**config.mk**
```make
export PLATFORM = asap7
export DESIGN_NAME = mac_seq_ctrl
export DESIGN_NICKNAME = d
export VERILOG_FILES = /design/src/rtl/mac_seq_ctrl.sv
export SDC_FILE = /design/constraint.sdc
export NUM_CORES = 1
export LEC_CHECK = 0
export BUFFER_PORTS_ARGS = -buffer_cell BUFx2_ASAP7_75t_R
export CAP_MARGIN = 30
export CORE_ASPECT_RATIO = 0.75
export CORE_MARGIN = 1
export CORE_UTILIZATION = 58
export CORNER = TC
export CTS_BUF_LIST = BUFx4_ASAP7_75t_R
export DETAILED_ROUTE_END_ITERATION = 6
export PLACE_DENSITY = 0.89
export SETUP_SLACK_MARGIN = 2.0
export SYNTH_ARGS = -nofsm -noshare
export SYNTH_HDL_FRONTEND = slang
export SYNTH_SLANG_ARGS = --single-unit
```
**constraint.sdc**
```tcl
# times in ps, capacitances in fF
create_clock -name clk -period 546 [get_ports clk]
set_clock_uncertainty 10 [all_clocks]
set_input_delay 54.6 -clock clk [delete_from_list [all_inputs] [get_ports clk]]
set_output_delay 54.6 -clock clk [all_outputs]
set_load 2 [all_outputs]
```
**src/rtl/mac_seq_ctrl.sv**
```systemverilog
// Command sequencer driving an 8-bit signed MAC with a 2-cycle feedback loop.
// Optional result clipping to SAT_W bits is built when MAC_SEQ_SAT_EN is defined.
`timescale 1ns/1ps

module mac_seq_ctrl #(
    parameter int LEN_W = 8,
    parameter int SAT_W = 16
) (
    input  logic             clk,
    input  logic             reset,
    input  logic             cmd_valid,
    output logic             cmd_ready,
    input  logic             cmd_mode,
    input  logic [LEN_W-1:0] cmd_len,
    input  logic [7:0]       cmd_bias,
    input  logic [7:0]       cmd_x,
    input  logic             op_valid,
    output logic             op_ready,
    input  logic [7:0]       op_a,
    input  logic [7:0]       op_b,
    output logic             res_valid,
    input  logic             res_ready,
    output logic [24:0]      res_data,
    output logic             res_sat,
    output logic [7:0]       mac_in_1,
    output logic [7:0]       mac_in_2,
    output logic [7:0]       mac_in_add,
    output logic             mac_mul_input_mux,
    output logic             mac_adder_input_mux,
    input  logic [24:0]      mac_output
);

    typedef enum logic [2:0] {
        S_IDLE,
        S_ISSUE,
        S_BUBBLE,
        S_HOLD,
        S_DRAIN,
        S_RESULT
    } state_t;

`ifdef MAC_SEQ_SAT_EN
    localparam bit SAT_EN = 1'b1;
`else
    localparam bit SAT_EN = 1'b0;
`endif

    localparam logic signed [24:0] SAT_MAX = (25'sd1 <<< (SAT_W - 1)) - 25'sd1;
    localparam logic signed [24:0] SAT_MIN = -(25'sd1 <<< (SAT_W - 1));

    state_t             state_q, state_d;
    logic               mode_q, mode_d;
    logic [LEN_W-1:0]   len_q, len_d;
    logic [7:0]         bias_q, bias_d;
    logic [7:0]         x_q, x_d;
    logic [LEN_W-1:0]   cnt_q, cnt_d;
    logic               first_q, first_d;
    logic [24:0]        res_data_q, res_data_d;
    logic               res_sat_q, res_sat_d;

    assign cmd_ready = (state_q == S_IDLE);
    assign op_ready  = (state_q == S_ISSUE);
    assign res_valid = (state_q == S_RESULT);
    assign res_data  = res_data_q;
    assign res_sat   = res_sat_q;

    always_comb begin
        // NOTE: every signal gets a default before the case so no path leaves it unassigned (no latches).
        state_d             = state_q;
        mode_d              = mode_q;
        len_d               = len_q;
        bias_d              = bias_q;
        x_d                 = x_q;
        cnt_d               = cnt_q;
        first_d             = first_q;
        res_data_d          = res_data_q;
        res_sat_d           = res_sat_q;
        mac_in_1            = '0;
        mac_in_2            = '0;
        mac_in_add          = '0;
        mac_mul_input_mux   = 1'b0;
        mac_adder_input_mux = 1'b0;

        unique case (state_q)
            S_IDLE: begin
                if (cmd_valid) begin
                    mode_d  = cmd_mode;
                    len_d   = cmd_len;
                    bias_d  = cmd_bias;
                    x_d     = cmd_x;
                    cnt_d   = '0;
                    first_d = 1'b1;
                    if (cmd_len == '0) begin
                        res_data_d = cmd_mode ? 25'd0 : {{17{cmd_bias[7]}}, cmd_bias};
                        res_sat_d  = 1'b0;
                        state_d    = S_RESULT;
                    end else begin
                        state_d = S_ISSUE;
                    end
                end
            end

            S_ISSUE: begin
                if (op_valid) begin
                    if (!mode_q) begin
                        mac_in_1 = op_a;
                        mac_in_2 = op_b;
                        if (first_q) mac_in_add = bias_q;
                        else         mac_adder_input_mux = 1'b1;
                    end else begin
                        mac_in_add = op_a;
                        if (!first_q) begin
                            mac_mul_input_mux = 1'b1;
                            mac_in_2          = x_q;
                        end
                    end
                    cnt_d   = cnt_q + 1'b1;
                    first_d = 1'b0;
                    state_d = S_BUBBLE;
                end else begin
                    // Zero product plus fed-back sum recirculates the accumulator unchanged.
                    mac_adder_input_mux = 1'b1;
                    state_d             = S_HOLD;
                end
            end

            S_HOLD: begin
                mac_adder_input_mux = 1'b1;
                state_d             = S_ISSUE;
            end

            S_BUBBLE: begin
                state_d = (cnt_q == len_q) ? S_DRAIN : S_ISSUE;
            end

            S_DRAIN: begin
                res_data_d = mac_output;
                res_sat_d  = 1'b0;
                if (SAT_EN && ($signed(mac_output) > SAT_MAX)) begin
                    res_data_d = SAT_MAX;
                    res_sat_d  = 1'b1;
                end else if (SAT_EN && ($signed(mac_output) < SAT_MIN)) begin
                    res_data_d = SAT_MIN;
                    res_sat_d  = 1'b1;
                end
                state_d = S_RESULT;
            end

            S_RESULT: begin
                if (res_ready) state_d = S_IDLE;
            end

            default: state_d = S_IDLE;
        endcase
    end

    // NOTE: sequential state uses non-blocking assignments so all flops update together at the edge.
    always_ff @(posedge clk or posedge reset) begin
        if (reset) begin
            state_q    <= S_IDLE;
            mode_q     <= 1'b0;
            len_q      <= '0;
            bias_q     <= '0;
            x_q        <= '0;
            cnt_q      <= '0;
            first_q    <= 1'b0;
            res_data_q <= '0;
            res_sat_q  <= 1'b0;
        end else begin
            state_q    <= state_d;
            mode_q     <= mode_d;
            len_q      <= len_d;
            bias_q     <= bias_d;
            x_q        <= x_d;
            cnt_q      <= cnt_d;
            first_q    <= first_d;
            res_data_q <= res_data_d;
            res_sat_q  <= res_sat_d;
        end
    end

endmodule

```
==> impl_results.md <==
- Count of clock tree sinks: 62
- ANT cells: 0
- Status: complete, no violations
- Die span in y: 10.1 um
- Pre-CTS setup slack: 157 ps
- Count of final setup violators: 0
- CTS Buf Count: 9
- Final hold vios: 0
- Core region area: 84.6 um^2
- Final worst path period need: 456 ps
- Number of violations reported at the end of detailed-routing iteration 0: 100
- Arrival @ worst endpoint: 391 ps
- Post-CTS setup repair buffer count: 0
- Reg-to-reg critical path startpoint: state_q[1]
- Clk Tree Root Cell: BUFx4_ASAP7_75t_R
- Floorplan die area: 130 um^2
- Sequential-to-total area share from yosys stat: 0.459
- Max-cap violation count: 0
- Global router's overall resource usage: 0.106
- Power after layout: 661 uW
- Hold-fix buffers at CTS: 0
- RSZ-0062 raised after global routing: no
- Average wire per standard cell: 1.85 um
- Remaining Overflow, GRT: 0
- Final weighted congestion in routability-driven placement: 0.542
- Pleak: 46.1 nW
- Estimated wirelength of the detail-placed design: 881 um
- Total of warnings raised by yosys: 1
- Crit path from: state_q[0]
- Starting density of the core: 0.606
- Min-Delay Path Class: in2reg
- Number of I/O pins: 126
- Remaining routing DRC violations: 0
- Netlist area before placement: 51.2 um^2
- Number of cells produced by synthesis: 372
- Share of final-layout standard cells stronger than drive strength 1: 0.420
- Slew HR: 0.366
- Detailed-route vias per instance: 6.65
- Flip-flop and latch count after synthesis: 62
- Category of the critical setup timing path: reg2out
- First-pass iteration count of the detailed router: 3
- Remaining antenna violation count after routing: 0
- Layout fillers: 429
- Final WS setup: 90.4 ps
- Required time worst endpoint: 481 ps
- Chip Width: 12.9 um
- Insertion delay of the later-clocked pin in the worst-skew pair: 60 ps
- Area growth syn-to-layout: 24.9%
- Port buffer count: 124
- Resized Gates After CTS: 0
- Total Nets Final: 618
- Largest driver fanout on the critical path: 25
- Wire length of the first global-routing pass: 1760 um
- Transition time of the tightest slew-check pin: 203 ps
- Total wire length after detailed routing: 1120 um
- DR vias: 4041
- Maximum number of pins on one net before global-route repair: 63
- Startpoint type of the worst setup path: register
- Cell Pwr Density: 10300 nW/um^2
- Max VDD drop: 0.00425 V
- F_max: 2.19 GHz
- # H-tree levels: 3
- Max clock buf depth: 2
- Crit end category: output pin
- Max-slew violation count: 0
- TritonCTS clock tree: built
- Std cell rows: 29
- Hold Path Origin: cmd_len[5]
- Total negative slack for setup checks: 0 ps
- Per-instance average area after synthesis: 0.138 um^2
- Final Util: 0.757
- Clock transition at the register clock pins on the worst setup and hold paths after CTS: 20 ps
- Final period util: 0.834
- Number of distinct library cells after synthesis: 30
- Number of global-route vias before repair: 3669
-- layer usage --
metal,global-route usage,wire [um]
M3,0.190,493
M2,0.255,395
M6,0,0
M5,0.0285,52
M7,0,0
M4,0.0492,181
-- cell type report --
| cell class | instances | area, um^2 | area share |
|---|---|---|---|
| clock buffer | 11 | 1.12 | 0.0175 |
| clock inverter | 3 | 0.175 | 0.00273 |
| timing repair buffer | 128 | 9.39 | 0.147 |
| sequential | 62 | 23.5 | 0.367 |
| inverter | 61 | 2.68 | 0.0419 |
| tie | 63 | 2.76 | 0.0431 |
| tap | 58 | 1.69 | 0.0264 |
| multi-input combinational | 222 | 22.7 | 0.354 |
-- placed cells by master (no fill, tap or decap) --
| cell type | synthesis | routed |
|---|---|---|
| BUFx2_ASAP7_75t_R | 14 | 124 |
| DFFASRHQNx1_ASAP7_75t_R | 62 | 62 |
| TIEHIx1_ASAP7_75t_R | 1 | 62 |
| INVx1_ASAP7_75t_R | 61 | 60 |
| NAND2x1_ASAP7_75t_R | 32 | 32 |
| OA21x2_ASAP7_75t_R | 32 | 32 |
| AND3x1_ASAP7_75t_R | 26 | 26 |
| AOI21x1_ASAP7_75t_R | 23 | 23 |
| OA211x2_ASAP7_75t_R | 19 | 19 |
| AO21x1_ASAP7_75t_R | 15 | 15 |
| AND2x2_ASAP7_75t_R | 13 | 13 |
| BUFx4_ASAP7_75t_R | 0 | 11 |
| OR2x2_ASAP7_75t_R | 10 | 10 |
| OR3x1_ASAP7_75t_R | 9 | 9 |
| XNOR2x2_ASAP7_75t_R | 8 | 8 |
| AO32x1_ASAP7_75t_R | 8 | 8 |
| OAI21x1_ASAP7_75t_R | 6 | 6 |
| NOR2x1_ASAP7_75t_R | 6 | 6 |
| OR4x1_ASAP7_75t_R | 4 | 4 |
| INVx2_ASAP7_75t_R | 0 | 4 |
| BUFx3_ASAP7_75t_R | 5 | 4 |
| OR5x1_ASAP7_75t_R | 2 | 2 |
| AND4x1_ASAP7_75t_R | 2 | 2 |
| XOR2x2_ASAP7_75t_R | 2 | 2 |
| NAND2x2_ASAP7_75t_R | 1 | 1 |
| AND2x4_ASAP7_75t_R | 1 | 1 |
| NOR2x2_ASAP7_75t_R | 1 | 1 |
| AND5x1_ASAP7_75t_R | 1 | 1 |
| OA22x2_ASAP7_75t_R | 1 | 1 |
| TIELOx1_ASAP7_75t_R | 1 | 1 |
-- worst paths after layout --
| check | to | slack [ps] | cells past startpoint |
|---|---|---|---|
| min reg2reg | res_data[20] | 47 | 1 |
| min in group asynchronous | res_data[10] | 26 | 3 |
| max in group asynchronous | len_q[3] | 442 | 3 |
| max reg2reg | res_data[9] | 154 | 5 |
| min | len_q[5] | 7 | 2 |
| max | mac_in_2[2] | 90 | 7 |
-- stage by stage --
step	cells	hold slack [ps]	area, um^2
after detailed placement	594	47.8	62.7
after global placement	594	48.1	62.7
after floorplan	433	46.0	53.9
after CTS	608	6.34	64.0
after global routing	608	3.71	64.0
final	608	7.02	64.0
-- synthesized netlist by cell type (all sizes together) --
cell type,instances,area [um^2]
TIEHI,1,0.0437
AND4,2,0.204
XOR2,2,0.321
DFFASRHQN,62,23.5
AND2,14,1.28
AOI21,23,2.68
OR2,10,0.875
INV,61,2.67
OR3,9,0.787
AO32,8,0.933
NAND2,33,2.95
BUF,25,2.30
NOR2,7,0.671
OA22,1,0.146
OA21,32,3.27
OA211,19,2.22
AND5,1,0.117
OR4,4,0.408
OAI21,6,0.700
AND3,26,2.27
OR5,2,0.233
XNOR2,8,1.28
AO21,15,1.31
TIELO,1,0.0437
-- sequential cells by signal, indices dropped and copies added, names as in the netlist --
name and cells:
bias_q 8, cnt_q 8, first_q 1, len_q 8, mode_q 1, res_data 25
state_q 3, x_q 8
-- report_power, final --
| group | switching [mW] | internal (mW) |
|---|---|---|
| clock | 0.0439 | 0.0373 |
| sequential | 0.0588 | 0.221 |
| combinational | 0.143 | 0.157 |
| total | 0.245 | 0.415 |
-- cell families (layout without fill, tap and decap cells) --
kind of cell / count (synthesis) / after routing / share of synthesized area
AND/OR/NAND/NOR: 108 / 108 / 0.191
flip-flops: 62 / 62 / 0.459
buffers and inverters: 86 / 203 / 0.0971
other: 2 / 63 / 0.00171
XOR/XNOR: 10 / 10 / 0.0313
AO/OA/AOI/OAI: 104 / 104 / 0.220
-- critical path: stages, from the launching register on --
cell                     delay, ps
DFFASRHQNx1_ASAP7_75t_R         84
INVx1_ASAP7_75t_R               36
AND2x2_ASAP7_75t_R              32
AND3x1_ASAP7_75t_R              26
BUFx3_ASAP7_75t_R               36
AND3x1_ASAP7_75t_R              51
AO32x1_ASAP7_75t_R              37
BUFx2_ASAP7_75t_R               22
Note: power is estimated with default switching activity, not from simulation.
